The PDK used here is IHP SG13G2 with a modified .lib file: the timing, capacitance and power values were changed, while the .lef, .gds and wire RC files are unchanged. All results below are for the modified .lib, and differ from what the original PDK gives.

### config.mk
export PLATFORM = ihp-sg13g2
export DESIGN_NAME = soc_membus_arbiter_flat
export DESIGN_NICKNAME = d
export VERILOG_FILES = /design/src/rtl/soc_membus_arbiter_if.sv /design/src/rtl/soc_membus_arbiter.sv /design/src/flat_wrapper.sv
export SDC_FILE = /design/constraint.sdc
export NUM_CORES = 1
export LEC_CHECK = 0
export ABC_AREA = 1
export ABC_CLOCK_PERIOD_IN_PS = 1400
export BUFFER_PORTS_ARGS = -buffer_cell sg13g2_buf_1
export CORE_UTILIZATION = 30
export DETAILED_ROUTE_END_ITERATION = 10
export LIB_FILES = /design/modified/sg13g2_stdcell_typ_1p20V_25C.lib
export PLACE_DENSITY_LB_ADDON = 0.08
export SYNTH_ARGS = -nofsm -noshare
export SYNTH_HDL_FRONTEND = slang
export SYNTH_SLANG_ARGS = --single-unit
### constraint.sdc
create_clock -name clk -period 1.4 [get_ports clk]
set_input_delay 0.42 -clock clk [delete_from_list [all_inputs] [get_ports clk]]
set_output_delay 0.42 -clock clk [all_outputs]
set_load 0.03 [all_outputs]
### src/rtl/soc_membus_arbiter_if.sv
// Shared-bus bundle between requesting masters, the arbiter and the slave port.
// The arbiter binds to the slave modport; the master modport drives requests and slave responses.
interface soc_membus_arbiter_if #(
    parameter int NUM_MASTERS = 2
);
    localparam int GW = $clog2(NUM_MASTERS > 1 ? NUM_MASTERS : 2);

    logic [NUM_MASTERS-1:0]    m_req;
    logic [NUM_MASTERS-1:0]    m_write_en;
    logic [32*NUM_MASTERS-1:0] m_addr;
    logic [32*NUM_MASTERS-1:0] m_write_data;
    logic [4*NUM_MASTERS-1:0]  m_byte_en;
    logic [NUM_MASTERS-1:0]    m_valid;
    logic [NUM_MASTERS-1:0]    m_timeout;
    logic [31:0]               m_read_data;

    logic                      s_req;
    logic                      s_write_en;
    logic [31:0]               s_addr;
    logic [31:0]               s_write_data;
    logic [3:0]                s_byte_en;
    logic                      s_valid;
    logic [31:0]               s_read_data;

    logic [GW-1:0]             grant_id;
    logic                      busy;

    modport master (
        output m_req, m_write_en, m_addr, m_write_data, m_byte_en,
        output s_valid, s_read_data,
        input  m_valid, m_timeout, m_read_data,
        input  s_req, s_write_en, s_addr, s_write_data, s_byte_en,
        input  grant_id, busy
    );

    modport slave (
        input  m_req, m_write_en, m_addr, m_write_data, m_byte_en,
        input  s_valid, s_read_data,
        output m_valid, m_timeout, m_read_data,
        output s_req, s_write_en, s_addr, s_write_data, s_byte_en,
        output grant_id, busy
    );
endinterface

### src/rtl/soc_membus_arbiter.sv
// Round-robin arbiter sharing one memory-bus slave port among several masters.
// One transaction in flight, registered slave side, optional watchdog abort.
module soc_membus_arbiter #(
    parameter int NUM_MASTERS    = 2,
    parameter int TIMEOUT_CYCLES = 1024
) (
    input logic                 clk,
    input logic                 res_n,
    soc_membus_arbiter_if.slave bus
);
    localparam int GW    = $clog2(NUM_MASTERS > 1 ? NUM_MASTERS : 2);
    localparam int CW    = (TIMEOUT_CYCLES > 0) ? $clog2(TIMEOUT_CYCLES + 1) : 1;
    localparam int TO_M1 = (TIMEOUT_CYCLES > 0) ? TIMEOUT_CYCLES - 1 : 0;
    localparam logic [CW-1:0] TO_LAST = TO_M1[CW-1:0];
    localparam logic [GW:0]   NM_W    = NUM_MASTERS[GW:0];
    localparam logic [GW-1:0] LAST_ID = GW'(NUM_MASTERS - 1);

    typedef enum logic [1:0] {IDLE, BUSY, RELEASE} state_t;

    state_t                 state;
    logic [GW-1:0]          rr_ptr;
    logic [CW-1:0]          cnt;
    logic [GW-1:0]          sel;
    logic                   found;
    logic [GW:0]            cand;
    logic [NUM_MASTERS-1:0] gnt_oh;
    logic                   wd_fire;

    // First requester at or after rr_ptr, wrapping around the master count.
    always_comb begin
        found = 1'b0;
        sel   = '0;
        cand  = '0;
        for (int i = 0; i < NUM_MASTERS; i++) begin
            cand = {1'b0, rr_ptr} + (GW+1)'(i);
            if (cand >= NM_W)
                cand = cand - NM_W;
            if (!found && bus.m_req[cand[GW-1:0]]) begin
                found = 1'b1;
                sel   = cand[GW-1:0];
            end
        end
    end

    always_comb begin
        gnt_oh = '0;
        gnt_oh[bus.grant_id] = 1'b1;
    end

    assign wd_fire = (TIMEOUT_CYCLES != 0) && (cnt == TO_LAST);

    always_ff @(posedge clk or negedge res_n) begin
        if (!res_n) begin
            state            <= IDLE;
            rr_ptr           <= '0;
            cnt              <= '0;
            bus.s_req        <= 1'b0;
            bus.s_write_en   <= 1'b0;
            bus.s_addr       <= '0;
            bus.s_write_data <= '0;
            bus.s_byte_en    <= '0;
            bus.m_valid      <= '0;
            bus.m_timeout    <= '0;
            bus.m_read_data  <= '0;
            bus.grant_id     <= '0;
            bus.busy         <= 1'b0;
        end else begin
            unique case (state)
                IDLE: begin
                    if (found) begin
                        bus.s_req        <= 1'b1;
                        bus.s_write_en   <= bus.m_write_en[sel];
                        bus.s_addr       <= bus.m_addr[sel*32 +: 32];
                        bus.s_write_data <= bus.m_write_data[sel*32 +: 32];
                        bus.s_byte_en    <= bus.m_byte_en[sel*4 +: 4];
                        bus.grant_id     <= sel;
                        bus.busy         <= 1'b1;
                        cnt              <= '0;
                        state            <= BUSY;
                    end
                end
                BUSY: begin
                    if (bus.s_valid) begin
                        bus.s_req       <= 1'b0;
                        bus.s_write_en  <= 1'b0;
                        bus.m_read_data <= bus.s_read_data;
                        bus.m_valid     <= gnt_oh;
                        state           <= RELEASE;
                    end else if (wd_fire) begin
                        bus.s_req       <= 1'b0;
                        bus.s_write_en  <= 1'b0;
                        bus.m_read_data <= '0;
                        bus.m_valid     <= gnt_oh;
                        bus.m_timeout   <= gnt_oh;
                        state           <= RELEASE;
                    end else begin
                        cnt <= cnt + 1'b1;
                    end
                end
                RELEASE: begin
                    bus.m_valid   <= '0;
                    bus.m_timeout <= '0;
                    bus.busy      <= 1'b0;
                    rr_ptr        <= (bus.grant_id == LAST_ID) ? '0 : bus.grant_id + 1'b1;
                    state         <= IDLE;
                end
                default: state <= IDLE;
            endcase
        end
    end
endmodule
### src/flat_wrapper.sv
// flat-port wrapper written by rule: the top's interface ports become plain ports
module soc_membus_arbiter_flat 
#(
    parameter int NUM_MASTERS    = 2,
    parameter int TIMEOUT_CYCLES = 1024
)
  (clk, res_n, bus_m_req, bus_m_write_en, bus_m_addr, bus_m_write_data, bus_m_byte_en, bus_s_valid, bus_s_read_data, bus_m_valid, bus_m_timeout, bus_m_read_data, bus_s_req, bus_s_write_en, bus_s_addr, bus_s_write_data, bus_s_byte_en, bus_grant_id, bus_busy);
  soc_membus_arbiter_if #(.NUM_MASTERS(NUM_MASTERS)) bus_i ();
  input logic clk;
  input logic res_n;
  input wire logic [$bits(bus_i.m_req)-1:0] bus_m_req;
  input wire logic [$bits(bus_i.m_write_en)-1:0] bus_m_write_en;
  input wire logic [$bits(bus_i.m_addr)-1:0] bus_m_addr;
  input wire logic [$bits(bus_i.m_write_data)-1:0] bus_m_write_data;
  input wire logic [$bits(bus_i.m_byte_en)-1:0] bus_m_byte_en;
  input wire logic [$bits(bus_i.s_valid)-1:0] bus_s_valid;
  input wire logic [$bits(bus_i.s_read_data)-1:0] bus_s_read_data;
  output wire logic [$bits(bus_i.m_valid)-1:0] bus_m_valid;
  output wire logic [$bits(bus_i.m_timeout)-1:0] bus_m_timeout;
  output wire logic [$bits(bus_i.m_read_data)-1:0] bus_m_read_data;
  output wire logic [$bits(bus_i.s_req)-1:0] bus_s_req;
  output wire logic [$bits(bus_i.s_write_en)-1:0] bus_s_write_en;
  output wire logic [$bits(bus_i.s_addr)-1:0] bus_s_addr;
  output wire logic [$bits(bus_i.s_write_data)-1:0] bus_s_write_data;
  output wire logic [$bits(bus_i.s_byte_en)-1:0] bus_s_byte_en;
  output wire logic [$bits(bus_i.grant_id)-1:0] bus_grant_id;
  output wire logic [$bits(bus_i.busy)-1:0] bus_busy;
  assign bus_i.m_req = bus_m_req;
  assign bus_i.m_write_en = bus_m_write_en;
  assign bus_i.m_addr = bus_m_addr;
  assign bus_i.m_write_data = bus_m_write_data;
  assign bus_i.m_byte_en = bus_m_byte_en;
  assign bus_i.s_valid = bus_s_valid;
  assign bus_i.s_read_data = bus_s_read_data;
  assign bus_m_valid = bus_i.m_valid;
  assign bus_m_timeout = bus_i.m_timeout;
  assign bus_m_read_data = bus_i.m_read_data;
  assign bus_s_req = bus_i.s_req;
  assign bus_s_write_en = bus_i.s_write_en;
  assign bus_s_addr = bus_i.s_addr;
  assign bus_s_write_data = bus_i.s_write_data;
  assign bus_s_byte_en = bus_i.s_byte_en;
  assign bus_grant_id = bus_i.grant_id;
  assign bus_busy = bus_i.busy;
  soc_membus_arbiter #(.NUM_MASTERS(NUM_MASTERS), .TIMEOUT_CYCLES(TIMEOUT_CYCLES)) u_core (.clk(clk), .res_n(res_n), .bus(bus_i));
endmodule
### ihp-sg13g2_excerpts/config.mk
# Excerpt of ihp-sg13g2/config.mk
# A value set with ?= is a default, which the design's own settings replace.
export DONT_USE_CELLS += \
sg13g2_lgcp_1 \
sg13g2_sighold \
sg13g2_slgcp_1 \
sg13g2_dfrbp_2
export MIN_ROUTING_LAYER    ?= Metal2
export MAX_ROUTING_LAYER    ?= Metal5
### ihp-sg13g2_excerpts/tech.lef
# Excerpt of ihp-sg13g2/lef/sg13g2_tech.lef
LAYER Metal2
  TYPE ROUTING ;
  DIRECTION VERTICAL ;
  PITCH 0.48 ;
  WIDTH 0.20 ;
END Metal2
LAYER Metal3
  TYPE ROUTING ;
  DIRECTION HORIZONTAL ;
  PITCH 0.42 ;
  WIDTH 0.20 ;
END Metal3
LAYER Metal4
  TYPE ROUTING ;
  DIRECTION VERTICAL ;
  PITCH 0.48 ;
  WIDTH 0.20 ;
END Metal4
LAYER Metal5
  TYPE ROUTING ;
  DIRECTION HORIZONTAL ;
  PITCH 0.42 ;
  WIDTH 0.20 ;
END Metal5
# Excerpt of ihp-sg13g2/lef/sg13g2_stdcell.lef
SITE CoreSite
  CLASS CORE ;
  SIZE 0.48 BY 3.78 ;
END CoreSite
### ihp-sg13g2_excerpts/setRC.tcl
# Excerpt of ihp-sg13g2/setRC.tcl
# kohm/um and pF/um, for estimates until the routed wires are extracted.
set_layer_rc -layer Metal2 -resistance 2.53519E-03 -capacitance 1.69121E-04
set_layer_rc -layer Metal3 -resistance 1.54329E-03 -capacitance 1.82832E-04
set_layer_rc -layer Metal4 -resistance 6.31424E-04 -capacitance 1.66454E-04
set_layer_rc -layer Metal5 -resistance 6.84051E-04 -capacitance 8.57431E-05
set_wire_rc -signal -resistance 2.07259E-03 -capacitance 1.73072E-04
set_wire_rc -clock -resistance 2.48603E-03 -capacitance 1.44812E-04
### ihp-sg13g2_excerpts/modified/cells.lib
/* modified .lib: these are not the original PDK's values */
/* An excerpt, not the whole library; the values are the modified ones that the flow read. It holds,
   for a selection of cell families, the type with the most total area after synthesis of the first
   run. It also covers part of the worst setup path after layout of the first run. Some of that
   path's arcs have their delay table, with only the index points near the path's slews and loads.
   Further tables are examples, with their first few index points only. Everything else is left out.
   */
/* /design/modified/sg13g2_stdcell_typ_1p20V_25C.lib (modified) */
library (sg13g2_stdcell_typ_1p20V_25C) {
  delay_model : table_lookup;
  capacitive_load_unit (1,pf);
  leakage_power_unit : "1pW";
  time_unit : "1ns";
  voltage_unit : "1V";
  nom_voltage : 1.2;
  power_lut_template (POWER_7x7ds1) {
    variable_1 : input_transition_time;
    variable_2 : total_output_net_capacitance;
  }
  lu_table_template (TIMING_DELAY_7x7ds1) {
    variable_1 : input_net_transition;
    variable_2 : total_output_net_capacitance;
  }
  power_lut_template (passive_POWER_7x1ds1) {
    variable_1 : input_transition_time;
  }
  cell (sg13g2_a22oi_1) {
    area : 10.8486;
    cell_leakage_power : 99.9828;
    pin (Y) {
      direction : "output";
      function : "!((A1*A2)+(B1*B2))";
      max_capacitance : 0.3;
      timing () {
        related_pin : "A1";
        timing_sense : negative_unate;
        timing_type : combinational;
        cell_rise (TIMING_DELAY_7x7ds1) {
          index_1 ("0.0186, 0.0966");
          index_2 ("0.001, 0.0234");
          values ( \
            "0.0594828, 0.204105", \
            "0.0902308, 0.240742" \
          );
        }
      }
      internal_power () {
        related_pin : "B2";
        rise_power (POWER_7x7ds1) {
          index_1 ("0.0186, 0.0966");
          index_2 ("0.001, 0.0234");
          values ( \
            "0.00352121, 0.00385371", \
            "0.00316088, 0.00354602" \
          );
        }
      }
    }
    pin (A1) {
      direction : "input";
      capacitance : 0.00276221;
    }
    pin (A2) {
      direction : "input";
      capacitance : 0.00275516;
    }
    pin (B1) {
      direction : "input";
      capacitance : 0.0027037;
    }
    pin (B2) {
      direction : "input";
      capacitance : 0.0026837;
    }
  }
  cell (sg13g2_buf_1) {
    area : 7.2576;
    cell_leakage_power : 51.849;
    pin (X) {
      direction : "output";
      function : "A";
      max_capacitance : 0.3;
    }
    pin (A) {
      direction : "input";
      capacitance : 0.00224076;
    }
  }
  cell (sg13g2_buf_2) {
    area : 9.072;
    pin (X) {
      direction : "output";
      function : "A";
      max_capacitance : 0.6;
      timing () {
        related_pin : "A";
        timing_sense : positive_unate;
        timing_type : combinational;
        cell_fall (TIMING_DELAY_7x7ds1) {
          index_1 ("0.0186, 0.0966, 0.174");
          index_2 ("0.001, 0.0468");
          values ( \
            "0.0824144, 0.165467", \
            "0.131394, 0.216201", \
            "0.163596, 0.250974" \
          );
        }
      }
    }
    pin (A) {
      direction : "input";
      capacitance : 0.00259307;
    }
  }
  cell (sg13g2_dfrbpq_1) {
    area : 48.9888;
    cell_leakage_power : 306.31;
    pin (Q) {
      direction : "output";
      function : "IQ";
      max_capacitance : 0.3;
      timing () {
        related_pin : "CLK";
        timing_sense : non_unate;
        timing_type : rising_edge;
        cell_rise (TIMING_DELAY_7x7ds1) {
          index_1 ("0.0186, 0.0966");
          index_2 ("0.001, 0.0234");
          values ( \
            "0.179759, 0.254789", \
            "0.222965, 0.298657" \
          );
        }
      }
    }
    pin (CLK) {
      direction : "input";
      capacitance : 0.00274198;
      internal_power () {
        rise_power (passive_POWER_7x1ds1) {
          index_1 ("0.0186, 0.0966, 0.174");
          values ( \
            "0.0186691, 0.0180162, 0.0180609" \
          );
        }
      }
    }
    pin (D) {
      direction : "input";
      capacitance : 0.00140542;
    }
    pin (RESET_B) {
      direction : "input";
      capacitance : 0.00503579;
    }
    ff (IQ,IQN) {
      clear : "RESET_B'";
      clocked_on : "CLK";
      next_state : "D";
    }
  }
  cell (sg13g2_inv_1) {
    area : 5.4432;
    cell_leakage_power : 30.2415;
    pin (Y) {
      direction : "output";
      function : "!(A)";
      max_capacitance : 0.3;
    }
    pin (A) {
      direction : "input";
      capacitance : 0.00361299;
    }
  }
  cell (sg13g2_inv_8) {
    area : 18.144;
    pin (Y) {
      direction : "output";
      function : "!(A)";
      max_capacitance : 2.4;
      timing () {
        related_pin : "A";
        timing_sense : negative_unate;
        timing_type : combinational;
        cell_fall (TIMING_DELAY_7x7ds1) {
          index_1 ("0.0186, 0.0966");
          index_2 ("0.001, 0.1872");
          values ( \
            "0.0239057, 0.108472", \
            "0.0466272, 0.176829" \
          );
        }
      }
    }
    pin (A) {
      direction : "input";
      capacitance : 0.0282879;
    }
  }
  cell (sg13g2_nand2_1) {
    area : 7.2576;
    cell_leakage_power : 53.6221;
    pin (Y) {
      direction : "output";
      function : "!(A*B)";
      max_capacitance : 0.3;
      internal_power () {
        related_pin : "B";
        rise_power (POWER_7x7ds1) {
          index_1 ("0.0186, 0.0966");
          index_2 ("0.001, 0.0234, 0.039");
          values ( \
            "0.00304986, 0.00328054, 0.00324195", \
            "0.00281134, 0.0030677, 0.00307582" \
          );
        }
      }
    }
    pin (A) {
      direction : "input";
      capacitance : 0.00317452;
    }
    pin (B) {
      direction : "input";
      capacitance : 0.00327593;
    }
  }
  cell (sg13g2_nand4_1) {
    area : 10.8864;
    pin (Y) {
      direction : "output";
      function : "!(A*B*C*D)";
      max_capacitance : 0.3;
      timing () {
        related_pin : "A";
        timing_sense : negative_unate;
        timing_type : combinational;
        cell_fall (TIMING_DELAY_7x7ds1) {
          index_1 ("0.0186, 0.0966, 0.174");
          index_2 ("0.001, 0.0234");
          values ( \
            "0.0497137, 0.205503", \
            "0.0724569, 0.234466", \
            "0.0884816, 0.263388" \
          );
        }
      }
    }
    pin (A) {
      direction : "input";
      capacitance : 0.00315813;
    }
    pin (B) {
      direction : "input";
      capacitance : 0.00331137;
    }
    pin (C) {
      direction : "input";
      capacitance : 0.00333198;
    }
    pin (D) {
      direction : "input";
      capacitance : 0.00329927;
    }
  }
  cell (sg13g2_nor2_1) {
    area : 7.2576;
    cell_leakage_power : 69.6557;
    pin (Y) {
      direction : "output";
      function : "!(A+B)";
      max_capacitance : 0.3;
    }
    pin (A) {
      direction : "input";
      capacitance : 0.00285824;
    }
    pin (B) {
      direction : "input";
      capacitance : 0.00274392;
    }
  }
  cell (sg13g2_nor2b_2) {
    area : 12.7008;
    pin (Y) {
      direction : "output";
      function : "!(A+!B_N)";
      max_capacitance : 0.6;
      timing () {
        related_pin : "A";
        timing_sense : negative_unate;
        timing_type : combinational;
        cell_rise (TIMING_DELAY_7x7ds1) {
          index_1 ("0.0966, 0.174");
          index_2 ("0.001, 0.0468, 0.078");
          values ( \
            "0.0518184, 0.204265, 0.295483", \
            "0.0623202, 0.23818, 0.330698" \
          );
        }
      }
    }
    pin (A) {
      direction : "input";
      capacitance : 0.00533135;
    }
    pin (B_N) {
      direction : "input";
      capacitance : 0.00251964;
    }
  }
  cell (sg13g2_o21ai_1) {
    area : 9.072;
    cell_leakage_power : 122.841;
    pin (Y) {
      direction : "output";
      function : "!((A1+A2)*B1)";
      max_capacitance : 0.3;
      timing () {
        related_pin : "A1";
        timing_sense : negative_unate;
        timing_type : combinational;
        cell_rise (TIMING_DELAY_7x7ds1) {
          index_1 ("0.0186, 0.0966, 0.174");
          index_2 ("0.001, 0.0234, 0.039");
          values ( \
            "0.0929097, 0.310842, 0.460068", \
            "0.132534, 0.355884, 0.505504", \
            "0.158299, 0.394433, 0.544601" \
          );
        }
      }
    }
    pin (A1) {
      direction : "input";
      capacitance : 0.00333783;
    }
    pin (A2) {
      direction : "input";
      capacitance : 0.00330719;
    }
    pin (B1) {
      direction : "input";
      capacitance : 0.00317753;
    }
  }
  cell (sg13g2_or2_1) {
    area : 9.072;
    cell_leakage_power : 57.4475;
    pin (X) {
      direction : "output";
      function : "(A+B)";
      max_capacitance : 0.3;
      timing () {
        related_pin : "A";
        timing_sense : positive_unate;
        timing_type : combinational;
        cell_rise (TIMING_DELAY_7x7ds1) {
          index_1 ("0.0186, 0.0966, 0.174");
          index_2 ("0.001, 0.0234");
          values ( \
            "0.049039, 0.106437", \
            "0.0813714, 0.139224", \
            "0.102222, 0.160832" \
          );
        }
      }
    }
    pin (A) {
      direction : "input";
      capacitance : 0.00209844;
    }
    pin (B) {
      direction : "input";
      capacitance : 0.00195255;
    }
  }
}
The following results are with the modified .lib, not the original.
* Use of the excerpt's cells after synthesis of the first run
** Instances and area
- dfrbpq_1 :: count 122, total area 5976.6 um2
- nand2_1 :: count 137, total area 994.3 um2
- a22oi_1 :: count 68, total area 737.7 um2
- inv_1 :: count 87, total area 473.6 um2
- buf_1 :: count 22, total area 159.7 um2
- buf_2 :: count 11, total area 99.8 um2
- nor2_1 :: count 13, total area 94.3 um2
- nand4_1 :: count 5, total area 54.4 um2
- o21ai_1 :: count 4, total area 36.3 um2
- inv_8 :: count 1, total area 18.1 um2
- nor2b_2 :: count 1, total area 12.7 um2
- or2_1 :: count 1, total area 9.1 um2
- other types (10) :: count 172, total area 1809.0 um2
- all cells :: count 644, total area 10475.6 um2

* Worst setup path after layout of the first run, arc by arc
With extracted wires. A load is pins plus wire; the timer also models wire resistance, so a delay can differ from the table's value at that load.
** Launch
- Path kind :: flip-flop to flip-flop
- Clock arrival at the launching flip-flop :: 0.5199 ns
** Arc by arc
- dfrbpq_1 :: timing arc CLK to Q, edges rise to rise, input wire delay 0.0000 ns, input transition 0.0334 ns, fanout 3, load 0.0182 pF, cell delay 0.2456 ns
- inv_2 :: timing arc A to Y, edges rise to fall, input wire delay 0.0003 ns, input transition 0.0940 ns, fanout 2, load 0.0103 pF, cell delay 0.0754 ns
- nor3_2 :: timing arc A to Y, edges fall to rise, input wire delay 0.0000 ns, input transition 0.0502 ns, fanout 2, load 0.0093 pF, cell delay 0.1183 ns
- nand4_1 :: timing arc A to Y, edges rise to fall, input wire delay 0.0001 ns, input transition 0.1036 ns, fanout 2, load 0.0102 pF, cell delay 0.1409 ns
- nor2b_2 :: timing arc A to Y, edges fall to rise, input wire delay 0.0001 ns, input transition 0.1303 ns, fanout 3, load 0.0135 pF, cell delay 0.1006 ns
- nand4_1 :: timing arc A to Y, edges rise to fall, input wire delay 0.0002 ns, input transition 0.0874 ns, fanout 2, load 0.0123 pF, cell delay 0.1508 ns
- nand2_2 :: timing arc A to Y, edges fall to rise, input wire delay 0.0002 ns, input transition 0.1465 ns, fanout 2, load 0.0327 pF, cell delay 0.1026 ns
- inv_8 :: timing arc A to Y, edges rise to fall, input wire delay 0.0003 ns, input transition 0.0866 ns, fanout 6, load 0.0552 pF, cell delay 0.0787 ns
- buf_2 :: timing arc A to X, edges fall to fall, input wire delay 0.0003 ns, input transition 0.0570 ns, fanout 3, load 0.0206 pF, cell delay 0.1423 ns
- nand2_2 :: timing arc A to Y, edges fall to rise, input wire delay 0.0001 ns, input transition 0.0593 ns, fanout 1, load 0.0092 pF, cell delay 0.0384 ns
- nand2_2 :: timing arc A to Y, edges rise to fall, input wire delay 0.0001 ns, input transition 0.0317 ns, fanout 1, load 0.0050 pF, cell delay 0.0350 ns
** End of the path
- Data arrival time :: 1.7504 ns
- Required time :: 1.7921 ns
- Setup slack :: 0.0417 ns

The following results are with the modified .lib, not the original.
==> parameters.txt, run 1 <==
Parameter                              Value

Hold path
  Path class of the lowest-slack min-delay path ... in2reg

Placement
  Number of input and output port buffers inserted ... 282
  Placer Congestion ... 0.5962
  Half-perimeter wire length of the detailed placement result ... 24.00 mm
  Placed insts ... 1,019

Clock network
  Register clock-pin slew on the reported worst setup and hold paths ... 30 ps
  CTS root buffer ... sg13g2_buf_8
  Number of buffers created by CTS ... 49
  Number of levels the H-tree was split into ... 5
  Clock tree from TritonCTS ... built
  Number of buffers on the longest clock path ... 3
  CTS sink cnt ... 122
  Latest clock arrival within the worst-skew pair ... 520 ps

Global route
  Largest net degree at the start of global routing ... 17
  Global-route wire length before repair ... 42.96 mm
  Number of global-route vias before repair ... 6,195
  Initial antenna violation count ... 0
  Total congestion overflow after global routing ... 0
  Metal4 layer usage reported by global route ... 0
  Total routing usage reported by global routing ... 0.07835
  Metal3 layer usage reported by global route ... 0.1298
  Highest-utilization routing layer at the global route stage ... Metal2
  Metal2 track utilization from global routing ... 0.1891

Layout
  Number of diodes ... 0
  Area delta synth->final ... 62.29%
  Number of standard cells in the final layout excluding fillers ... 1,078
  Fraction of final layout cells sized beyond drive strength 1 ... 0.3321
  Fin nets ... 1,249

Critical path
  Crit. End Element ... flip-flop
  Startpoint of the worst setup timing path ... u_core.cnt[3]
  Required time of the worst setup path ... 1790 ps
  Launching element type of the critical path ... flip-flop
  Dominant cell type by count on the critical path ... sg13g2_nand2_2
  CP endpoint ... u_core.bus.m_read_data[3]
  WP data arrival ... 1750 ps
  Setup slack of the most critical reg-to-reg path ... 40 ps
  Critical-path maximum fanout ... 6
  Number of cells on the worst reg-to-reg path ... 10
  Category of the most critical setup path ... reg2reg
  Slowest stage cell on the critical path ... sg13g2_dfrbpq_1
  Crit Reg-Reg Endpoint ... u_core.bus.m_read_data[3]
  CP max stage delay ... 250 ps
  Cells traversed along the worst timing path ... inv_2 > nor3_2 > nand4_1 > nor2b_2 > nand4_1 > nand2_2 > inv_8 > buf_2 > nand2_2 > nand2_2
  Worst r2r src ... u_core.cnt[3]

Power and ir drop
  Combinational Power Share ... 0.308
  Leak ... 1070 nW
  Clock network fraction of total power ... 0.202
  Net switching power ... 5.692 mW
  Internal power ... 19.59 mW
  Ratio of total power to cell area ... 1487 nW/µm²
  Switching part of the total power ... 0.2251
  Highest ir drop seen on vdd ... 55.90 mV
  Part of the power in registers ... 0.491

Route
  First-pass iteration count of the detailed router ... 4
  Vias per std cell ... 5.268
  First-iteration detailed-routing DRC count ... 236
  Overall routed net length ... 29.64 mm
  Remaining number of nets flagged by the antenna check after routing ... 0
  Vias post-DR ... 5,679
  Metal2 Routed Length ... 15.93 mm
  # DRC ... 0
  Metal3 WL ... 13.33 mm
  WL/cell ... 27.50 µm
  Metal4 routed WL ... 381 µm

Floorplan
  Die extent in x ... 221.9 µm
  Total number of tap cells ... 0
  Initial Utilization ... 0.3038
  Die Span Y ... 221.9 µm
  Placeable core region ... 34,500 µm²
  Number of I/O pins ... 283
  Die outline area ... 49,240 µm²
  Number of core rows ... 49

Status
  Result of the run ... finished with violations
  Failing checks ... fanout limit

Yosys
  Flop and latch count out of synthesis ... 122
  Number of instances in the synthesized netlist ... 644
  Cell variety after synth ... 22
  Mapped Area ... 10,480 µm²
  Mapped Avg Cell Area ... 16.27 µm²
  Sequential cell area fraction in the yosys report ... 0.5705
  Yosys warning total ... 1
  Syn_nets ... 819

Timing
  Pins over their fanout limit ... 1
  Setup repair after global routing missed its margin ... yes
  Maximum clock frequency ... 0.7362 GHz
  Worst Max-Slew Pin Slew ... 273.7 ps
  Final hold viol count ... 0
  Final Max Tran Viols ... 0
  # setup viols final ... 0
  Worst hold-check slack ... 79.12 ps
  Setup total negative slack ... 0 ps
  Final worst path period share ... 0.9702
  Post-layout minimum cycle time ... 1358 ps
  Fin Clk Skew ... 6.376 ps
  Slew margin rel. ... 0.8908

Job
  Number of max-cap violations ... 0
-- final cells by class --
class | instances | area, µm²
fill | 2019 | 17490
sequential | 122 | 6024
timing repair buffer | 418 | 5280
multi-input combinational | 395 | 3643
clock buffer | 55 | 1559
inverter | 88 | 499.0
-- critical path: cells and delay by family, from the launching register on --
kind	cells	cell delay [ps]
buf+inv	3	300
flops	1	250
simple gates	7	690
-- cells in the mapped netlist (all sizes together) --
library cell / n / area share
a21oi: 74 / 0.064
a22oi: 68 / 0.070
buf: 39 / 0.042
dfrbpq: 122 / 0.57
inv: 88 / 0.047
nand2: 200 / 0.16
nand2b: 1 / 0.00087
nand3: 17 / 0.015
nand4: 5 / 0.0052
nor2: 14 / 0.010
nor2b: 2 / 0.0021
nor3: 9 / 0.0085
o21ai: 4 / 0.0035
or2: 1 / 0.00087
-- worst min-delay path by stage --
stage	from	endpoint	slack, ps	depth (start not counted)
final	bus_s_read_data[29]	u_core.bus.m_read_data[29]	80	3
after global routing	bus_s_read_data[28]	u_core.bus.m_read_data[28]	40	3
after CTS	bus_s_read_data[29]	u_core.bus.m_read_data[29]	30	3
after detailed placement	u_core.bus.m_read_data[1]	u_core.bus.m_read_data[1]	300	2
after global placement	u_core.bus.m_read_data[16]	u_core.bus.m_read_data[16]	300	2
after floorplan	u_core.cnt[8]	u_core.cnt[8]	310	2
-- sequential cells by signal (all words and copies together) (netlist names) --
name	cells
u_core.bus.m_read_data	32
u_core.rr_ptr	1
u_core.bus.busy	1
u_core.bus.m_valid	2
u_core.bus.s_write_data	32
u_core.bus.m_timeout	2
u_core.bus.s_write_en	1
u_core.bus.s_req	1
u_core.bus.grant_id	1
u_core.state	2
u_core.bus.s_addr	32
u_core.cnt	11
u_core.bus.s_byte_en	4
-- metrics by stage --
step	area, µm²	power (mW)	utilization	setup slack [ps]
2_1_floorplan	10510	15.77	-	1.095
5_1_grt	17000	26.17	0.4930	-87.97
3_5_place_dp	13990	18.27	0.4054	-366.0
6_report	17000	25.28	0.4930	41.70
4_1_cts	15860	23.83	0.4597	0.5373
3_3_place_gp	13980	18.28	0.4052	-307.3
-- per-layer routing --
metal	share of wire	vias to the layer above
Metal1	-	3066
Metal2	0.54	2575
Metal3	0.45	38
Metal4	0.013	0
Metal5	0	-
-- cells in the final DEF (no fill, tap or decap), drive strengths merged --
master	count
o21ai	4
nand3	17
dfrbpq	122
inv	88
nand4	5
buf	473
or2	1
nor3	9
nand2	200
nor2	14
nor2b	2
a21oi	74
nand2b	1
a22oi	68
-- power by group through the flow --
stage | clock [mW] | sequential, mW | combinational (mW)
after floorplan | 0 | 13.4 | 2.32
after global placement | 0 | 12.2 | 6.09
after detailed placement | 0 | 12.2 | 6.11
after CTS | 5.16 | 12.1 | 6.52
after global routing | 5.36 | 12.5 | 8.28
final | 5.10 | 12.4 | 7.78
-- cell families after synthesis --
logic type             synth area share
AOI/OAI and AO/OA                0.1380
and+or+nand+nor                  0.2026
buffers and inverters           0.08885
DFF                              0.5705
-- timing repair --
item                                    CTS  global route
endpoints found under the setup margin  101           193
gates resized for setup                 119           188
setup buffers                             0             5
pin swaps                                 0             3
endpoints found under the hold margin     0             0
hold buffers                              0             0
Note: power is estimated with default switching activity, not from simulation.
==> run 2: changes to the inputs <==
--- a/config.mk
+++ b/config.mk
@@ -8,6 +8,7 @@
 export ABC_AREA = 1
 export ABC_CLOCK_PERIOD_IN_PS = 1400
 export BUFFER_PORTS_ARGS = -buffer_cell sg13g2_buf_1
+export CORE_MARGIN = 25
 export CORE_UTILIZATION = 30
 export DETAILED_ROUTE_END_ITERATION = 10
 export LIB_FILES = /design/modified/sg13g2_stdcell_typ_1p20V_25C.lib
==> constraint.sdc (replaced) <==
create_clock -name clk -period 1.4 [get_ports clk]
set_input_delay 0.42 -clock clk [delete_from_list [all_inputs] [get_ports clk]]
set_output_delay 0.42 -clock clk [all_outputs]
set_load 0.1 [all_outputs]
The following results are with the modified .lib, not the original.
==> parameters.txt, run 2 (same netlist as run 1, synthesis figures left out) <==
Parameter                              Value

Timing
  Pins over their fanout limit ... 1 (unchanged)
  Maximum clock frequency ... 0.7358 GHz (about the same)
  Fin Clk Skew ... 6.173 ps (-0.2025 ps)
  Final critical-path setup slack ... 40.98 ps (-0.7181 ps)
  Setup repair after global routing missed its margin ... yes
  Worst hold-check slack ... 80.37 ps (+1.245 ps)
  Setup total negative slack ... 0 ps (unchanged)
  # setup viols final ... 0 (unchanged)
  Post-layout minimum cycle time ... 1359 ps (+0.7181 ps)
  Final Max Tran Viols ... 0 (unchanged)
  Slew margin rel. ... 0.9061 (+0.01529)
  Worst Max-Slew Pin Slew ... 235.4 ps (-38.34 ps)
  Final hold viol count ... 0 (unchanged)
  Final worst path period share ... 0.9707 (about the same)

Critical path
  Slowest stage cell on the critical path ... sg13g2_dfrbpq_1
  Number of cells on the worst reg-to-reg path ... 10 (unchanged)
  Crit. End Element ... primary output
  Category of the most critical setup path ... reg2out
  CP max stage delay ... 240 ps (about the same)
  Worst r2r src ... u_core.cnt[0]
  CP Depth ... 1 (-9)
  Crit path buffers/inverters ... 1 (-2)
  WP data arrival ... 940 ps (-810 ps)
  Setup slack of the most critical reg-to-reg path ... 60 ps (+20 ps)
  Cells traversed along the worst timing path ... buf_8
  Required time of the worst setup path ... 980 ps (-810 ps)
  Category of cells accounting for the largest share of critical-path delay ... flip-flops
  Crit Reg-Reg Endpoint ... u_core.bus.m_read_data[30]
  Launching element type of the critical path ... flip-flop
  Critical-path maximum fanout ... 2 (-4)

Power and ir drop
  Ratio of total power to cell area ... 1741 nW/µm² (+17%)
  Switching part of the total power ... 0.3120 (+0.08693)
  Highest ir drop seen on vdd ... 47.30 mV (-15%)
  Net switching power ... 9.553 mW (+68%)
  Internal power ... 21.06 mW (+7.5%)
  Part of the power in registers ... 0.421 (-0.070)
  Leak ... 1040 nW (-2.9%)
  Sum of internal, switching and leakage power ... 30.61 mW (+21%)
  Combinational Power Share ... 0.411 (+0.103)
  Clock network fraction of total power ... 0.167 (-0.035)

Clock network
  Latest clock arrival within the worst-skew pair ... 520 ps (about the same)
  Register clock-pin slew on the reported worst setup and hold paths ... 30 ps (about the same)
  CTS root buffer ... sg13g2_buf_8
  Number of buffers created by CTS ... 49 (unchanged)
  Number of buffers on the longest clock path ... 3 (unchanged)
  Clock tree from TritonCTS ... built
  CTS sink cnt ... 122 (unchanged)
  Number of levels the H-tree was split into ... 5 (unchanged)

Layout
  Fin nets ... 1,242 (-0.56%)
  Area delta synth->final ... 67.77%
  Final cell area excluding filler cells ... 17,580 µm² (+3.4%)
  Number of diodes ... 0 (unchanged)
  Biggest regs ... u_core.bus.m_read_data (32), u_core.bus.s_addr (32), u_core.bus.s_write_data (32)
  Commonest non-fill, non-tap cell in the layout ... sg13g2_buf_1
  Fraction of final layout cells sized beyond drive strength 1 ... 0.4099 (+0.07780)
  Most used cells in the layout excluding fill and tap cells ... sg13g2_buf_1 (225), sg13g2_buf_8 (169), sg13g2_nand2_1 (121)

Global route
  Total congestion overflow after global routing ... 0 (unchanged)
  Number of global-route vias before repair ... 6,107 (-1.4%)
  Total routing usage reported by global routing ... 0.07644 (-0.001915)
  Global-route wire length before repair ... 46.53 mm (+8.3%)
  Largest net degree at the start of global routing ... 17 (unchanged)
  Initial antenna violation count ... 0 (unchanged)

Floorplan
  Die outline area ... 56,120 µm² (+14%)
  Total number of tap cells ... 0 (unchanged)
  Die Span Y ... 236.9 µm (+6.8%)
  Number of core rows ... 49 (unchanged)
  Die extent in x ... 236.9 µm (+6.8%)
  Initial Utilization ... 0.3038 (unchanged)
  Number of I/O pins ... 283 (unchanged)
  Placeable core region ... 34,500 µm² (unchanged)

Job
  Number of max-cap violations ... 0 (unchanged)

Status
  Result of the run ... finished with violations
  Failing checks ... fanout limit

Route
  Metal3 WL ... 14.98 mm (+12%)
  Remaining number of nets flagged by the antenna check after routing ... 0 (unchanged)
  First-iteration detailed-routing DRC count ... 295 (+25%)
  Vias post-DR ... 5,706 (+0.48%)
  # DRC ... 0 (unchanged)
  First-pass iteration count of the detailed router ... 4 (unchanged)
  Metal4 routed WL ... 535 µm (+40%)
  Metal2 Routed Length ... 17.38 mm (+9.1%)
  Overall routed net length ... 32.89 mm (+11%)
  WL/cell ... 30.71 µm (+12%)
  Vias per std cell ... 5.328 (+1.1%)

Hold path
  Hold worst-path end ... u_core.bus.m_read_data[29]
  Source of the worst hold timing path ... bus_s_read_data[29]
  Instance count along the most critical hold path ... 3 (unchanged)
  Path class of the lowest-slack min-delay path ... in2reg

Placement
  Half-perimeter wire length of the detailed placement result ... 26.55 mm (+11%)
  DP Worst Slack ... -254.1 ps (+111.9 ps)
  Placer Congestion ... 0.5713 (-4.2%)
  Number of input and output port buffers inserted ... 282 (unchanged)
  Cell area reported after detailed placement ... 14,470 µm² (+3.5%)
[run 2: layout make-up]
cell class / instances / area, µm²
inverter: 88 / 497.1
multi-input combinational: 395 / 3642
fill: 2004 / 16920
sequential: 122 / 6174
clock buffer: 55 / 1559
timing repair buffer: 411 / 5708
[run 2: worst max path at each step]
stage | startpoint | end
6_report | u_core.bus.s_addr[1] | bus_s_addr[1]
5_1_grt | u_core.cnt[1] | u_core.cnt[9]
4_1_cts | u_core.bus.m_read_data[24] | bus_m_read_data[24]
3_5_place_dp | bus_m_req[0] | u_core.bus.s_write_data[26]
3_3_place_gp | bus_m_req[0] | u_core.bus.s_write_data[17]
2_1_floorplan | u_core.cnt[2] | u_core.bus.m_read_data[0]
[run 2: repair_timing]
action                     in CTS  in global routing
setup buffers                   1                  7
hold buffers                    0                  0
pin swaps                       0                  3
setup endpoints to repair     123                204
gates resized for setup       127                126
gates cloned                    0                  0
[run 2: power by group through the flow]
| stage | clock [mW] | sequential, mW | combinational, mW |
|---|---|---|---|
| 2_1_floorplan | 0 | 17.0 | 2.41 |
| 3_3_place_gp | 0 | 12.2 | 10.8 |
| 3_5_place_dp | 0 | 12.2 | 10.8 |
| 4_1_cts | 5.21 | 12.5 | 12.2 |
| 5_1_grt | 5.41 | 13.0 | 13.1 |
| 6_report | 5.12 | 12.9 | 12.6 |
[run 2: tightest hold or removal path, stage by stage]
cell and delay (ps):
sg13g2_buf_1 70, sg13g2_nand2_1 30, sg13g2_nand2_1 40
[run 2: routing by layer]
metal   vias to the layer above  track usage  share of wire
Metal5                        -            0              0
Metal4                        0            0          0.016
Metal3                       68       0.1269           0.46
Metal2                     2583       0.1847           0.53
Metal1                     3055            -              -
[run 2: per-stage QoR]
stage / utilization / std cells
detailed placement: 0.4195 / 1008
global placement: 0.4195 / 1008
finish: 0.5096 / 1071
floorplan: - / 644
CTS: 0.4943 / 1064
global route: 0.5096 / 1071
==> run 3: changes to the inputs <==
--- a/config.mk
+++ b/config.mk
@@ -8,8 +8,9 @@
 export ABC_AREA = 1
 export ABC_CLOCK_PERIOD_IN_PS = 1400
 export BUFFER_PORTS_ARGS = -buffer_cell sg13g2_buf_1
-export CORE_MARGIN = 25
+export CORE_MARGIN = 35
 export CORE_UTILIZATION = 30
+export CTS_BUF_LIST = sg13g2_buf_4 sg13g2_buf_8 sg13g2_buf_16
 export DETAILED_ROUTE_END_ITERATION = 10
 export LIB_FILES = /design/modified/sg13g2_stdcell_typ_1p20V_25C.lib
 export PLACE_DENSITY_LB_ADDON = 0.08
The following results are with the modified .lib, not the original.
==> parameters.txt, run 3 (same netlist as run 1, synthesis figures left out) <==
Parameter                              Value

Status
  Result of the run ... finished with violations
  Failing checks ... fanout limit

Critical path
  WP data arrival ... 940 ps (about the same)
  CP endpoint ... bus_grant_id
  Required time of the worst setup path ... 980 ps (about the same)
  Category of cells accounting for the largest share of critical-path delay ... flip-flops
  Setup slack of the most critical reg-to-reg path ... 40 ps (-20 ps)
  Crit. End Element ... primary output
  Number of cells on the worst reg-to-reg path ... 10 (unchanged)
  Startpoint of the worst setup timing path ... u_core.bus.grant_id
  CP max stage delay ... 270 ps (+30 ps)
  Crit path buffers/inverters ... 1 (unchanged)
  Category of the most critical setup path ... reg2out
  Worst r2r src ... u_core.cnt[2]
  Critical-path maximum fanout ... 5 (+3)
  Launching element type of the critical path ... flip-flop
  CP Depth ... 1 (unchanged)
  Cells traversed along the worst timing path ... buf_16
  Slowest stage cell on the critical path ... sg13g2_dfrbpq_2
  Crit Reg-Reg Endpoint ... u_core.bus.m_read_data[30]

Floorplan
  Die outline area ... 65,990 µm² (+18%)
  Initial Utilization ... 0.3093 (+0.005531)
  Die extent in x ... 256.9 µm (+8.4%)
  Total number of tap cells ... 0 (unchanged)
  Die Span Y ... 256.9 µm (+8.4%)
  Number of I/O pins ... 283 (unchanged)
  Placeable core region ... 33,880 µm² (-1.8%)
  Number of core rows ... 48 (-2.0%)

Clock network
  Latest clock arrival within the worst-skew pair ... 520 ps (about the same)
  CTS sink cnt ... 122 (unchanged)
  Number of buffers created by CTS ... 49 (unchanged)
  Hold buffers post-CTS ... 0 (unchanged)
  Clock tree from TritonCTS ... built
  Number of buffers on the longest clock path ... 3 (unchanged)
  CTS root buffer ... sg13g2_buf_8
  Number of levels the H-tree was split into ... 5 (unchanged)
  Register clock-pin slew on the reported worst setup and hold paths ... 30 ps (about the same)

Timing
  Setup total negative slack ... 0 ps (unchanged)
  Post-layout minimum cycle time ... 1362 ps (+3.067 ps)
  Setup repair after global routing missed its margin ... yes
  Slew margin rel. ... 0.8776 (-0.02851)
  Final critical-path setup slack ... 37.91 ps (-3.067 ps)
  Fin Clk Skew ... 6.791 ps (+0.6176 ps)
  Final worst path period share ... 0.9729 (+0.002190)
  # setup viols final ... 0 (unchanged)
  Pins over their fanout limit ... 1 (unchanged)
  Maximum clock frequency ... 0.7342 GHz (-0.23%)
  Final hold viol count ... 0 (unchanged)
  Final Max Tran Viols ... 0 (unchanged)
  Worst Max-Slew Pin Slew ... 306.8 ps (+71.48 ps)

Route
  Overall routed net length ... 34.86 mm (+6.0%)
  First-pass iteration count of the detailed router ... 4 (unchanged)
  Vias post-DR ... 5,662 (-0.77%)
  # DRC ... 0 (unchanged)
  Remaining number of nets flagged by the antenna check after routing ... 0 (unchanged)
  Vias per std cell ... 5.267 (-1.1%)
  WL/cell ... 32.43 µm (+5.6%)
  First-iteration detailed-routing DRC count ... 231 (-22%)

Global route
  Global-route wire length before repair ... 49.08 mm (+5.5%)
  Initial antenna violation count ... 0 (unchanged)
  Number of global-route vias before repair ... 6,236 (+2.1%)
  Largest net degree at the start of global routing ... 17 (unchanged)
  Total congestion overflow after global routing ... 0 (unchanged)
  Total routing usage reported by global routing ... 0.06891 (-0.007532)

Power and ir drop
  Combinational Power Share ... 0.412 (about the same)
  Net switching power ... 9.542 mW (-0.11%)
  Internal power ... 20.97 mW (-0.45%)
  Leak ... 999.7 nW (-3.8%)
  Clock network fraction of total power ... 0.165 (-0.002)
  Ratio of total power to cell area ... 1733 nW/µm² (-0.47%)
  Highest ir drop seen on vdd ... 63.63 mV (+35%)
  Part of the power in registers ... 0.423 (+0.002)
  Switching part of the total power ... 0.3128 (+0.0007309)

Layout
  Biggest regs ... u_core.bus.m_read_data (32), u_core.bus.s_addr (32), u_core.bus.s_write_data (32)
  Most used cells in the layout excluding fill and tap cells ... sg13g2_buf_1 (231), sg13g2_buf_8 (171), sg13g2_nand2_1 (125)
  Number of diodes ... 0 (unchanged)
  Fin nets ... 1,244 (+0.16%)
  Fraction of final layout cells sized beyond drive strength 1 ... 0.3944 (-0.01548)
  Commonest non-fill, non-tap cell in the layout ... sg13g2_buf_1
  Area delta synth->final ... 67.98%

Placement
  Placer Congestion ... 0.5988 (+4.8%)
  DP Worst Slack ... -307.2 ps (-53.13 ps)
  Half-perimeter wire length of the detailed placement result ... 29.16 mm (+9.8%)
  Number of input and output port buffers inserted ... 282 (unchanged)

Job
  Number of max-cap violations ... 0 (unchanged)

Hold path
  Path class of the lowest-slack min-delay path ... in2reg
-- run 3: changes by cell type in the layout (fill, tap and decap cells not counted) --
cell             before  now
sg13g2_nand2_2       79   75
sg13g2_inv_1         84   94
sg13g2_dfrbpq_2     109  108
sg13g2_nand2_1      121  125
sg13g2_buf_4         16   17
sg13g2_a21oi_2        1    3
sg13g2_dfrbpq_1      13   14
sg13g2_a21oi_1       73   71
sg13g2_buf_1        225  231
sg13g2_buf_2         31   18
sg13g2_buf_8        169  171
sg13g2_inv_2          3    1
-- run 3: worst min path at each step --
stage	from	end	slack (ps)	cells after the start
4_1_cts	bus_s_read_data[13]	u_core.bus.m_read_data[13]	50	3
3_3_place_gp	u_core.bus.m_read_data[18]	u_core.bus.m_read_data[18]	300	2
6_report	bus_s_read_data[13]	u_core.bus.m_read_data[13]	80	3
2_1_floorplan	u_core.cnt[8]	u_core.cnt[8]	310	2
5_1_grt	bus_m_write_data[42]	u_core.bus.s_write_data[10]	50	3
3_5_place_dp	u_core.bus.m_read_data[19]	u_core.bus.m_read_data[19]	310	2
-- run 3: per-layer routing --
metal,GRT usage,wire (µm)
Metal5,0,0
Metal4,0,386
Metal3,0.1166,16140
Metal2,0.1635,18340
-- run 3: what timing repair did --
item / in CTS / in global routing
pin swaps: 0 / 3
setup buffers: 0 / 13
endpoints found under the setup margin: 108 / 196
gates cloned: 0 / 0
gates resized for setup: 133 / 121
-- run 3: worst min-delay path, cell delays in order --
cell and delay [ps]:
sg13g2_buf_1 70, sg13g2_nand2_1 40, sg13g2_nand2_2 40
-- run 3: power groups by stage --
| stage | clock [mW] | combinational, mW | sequential (mW) |
|---|---|---|---|
| 2_1_floorplan | 0 | 2.41 | 17.0 |
| 3_3_place_gp | 0 | 10.8 | 12.2 |
| 3_5_place_dp | 0 | 10.8 | 12.2 |
| 4_1_cts | 5.10 | 12.2 | 12.5 |
| 5_1_grt | 5.29 | 13.1 | 13.0 |
| 6_report | 5.03 | 12.6 | 12.9 |
-- run 3: layout make-up --
cell class / instances / area [µm²]
clock buffers: 49 / 1504
multi-input cells: 395 / 3638
inverters: 88 / 493.5
repair buffers: 413 / 5750
flip-flops and latches: 122 / 6173
fillers: 1971 / 16280
clock inverters: 8 / 43.55
-- run 3: per-stage QoR --
step                      utilization  hold WS, ps  total power, mW  cells  cell area [µm²]
after floorplan                     -        306.9            19.46    644            10510
after global placement         0.4259        303.4            23.03   1005            14430
after detailed placement       0.4259        306.2            23.02   1005            14430
after CTS                      0.5018        45.52            29.84   1062            17000
after global routing           0.5195        46.83            31.47   1075            17600
final                          0.5195        81.60            30.51   1075            17600
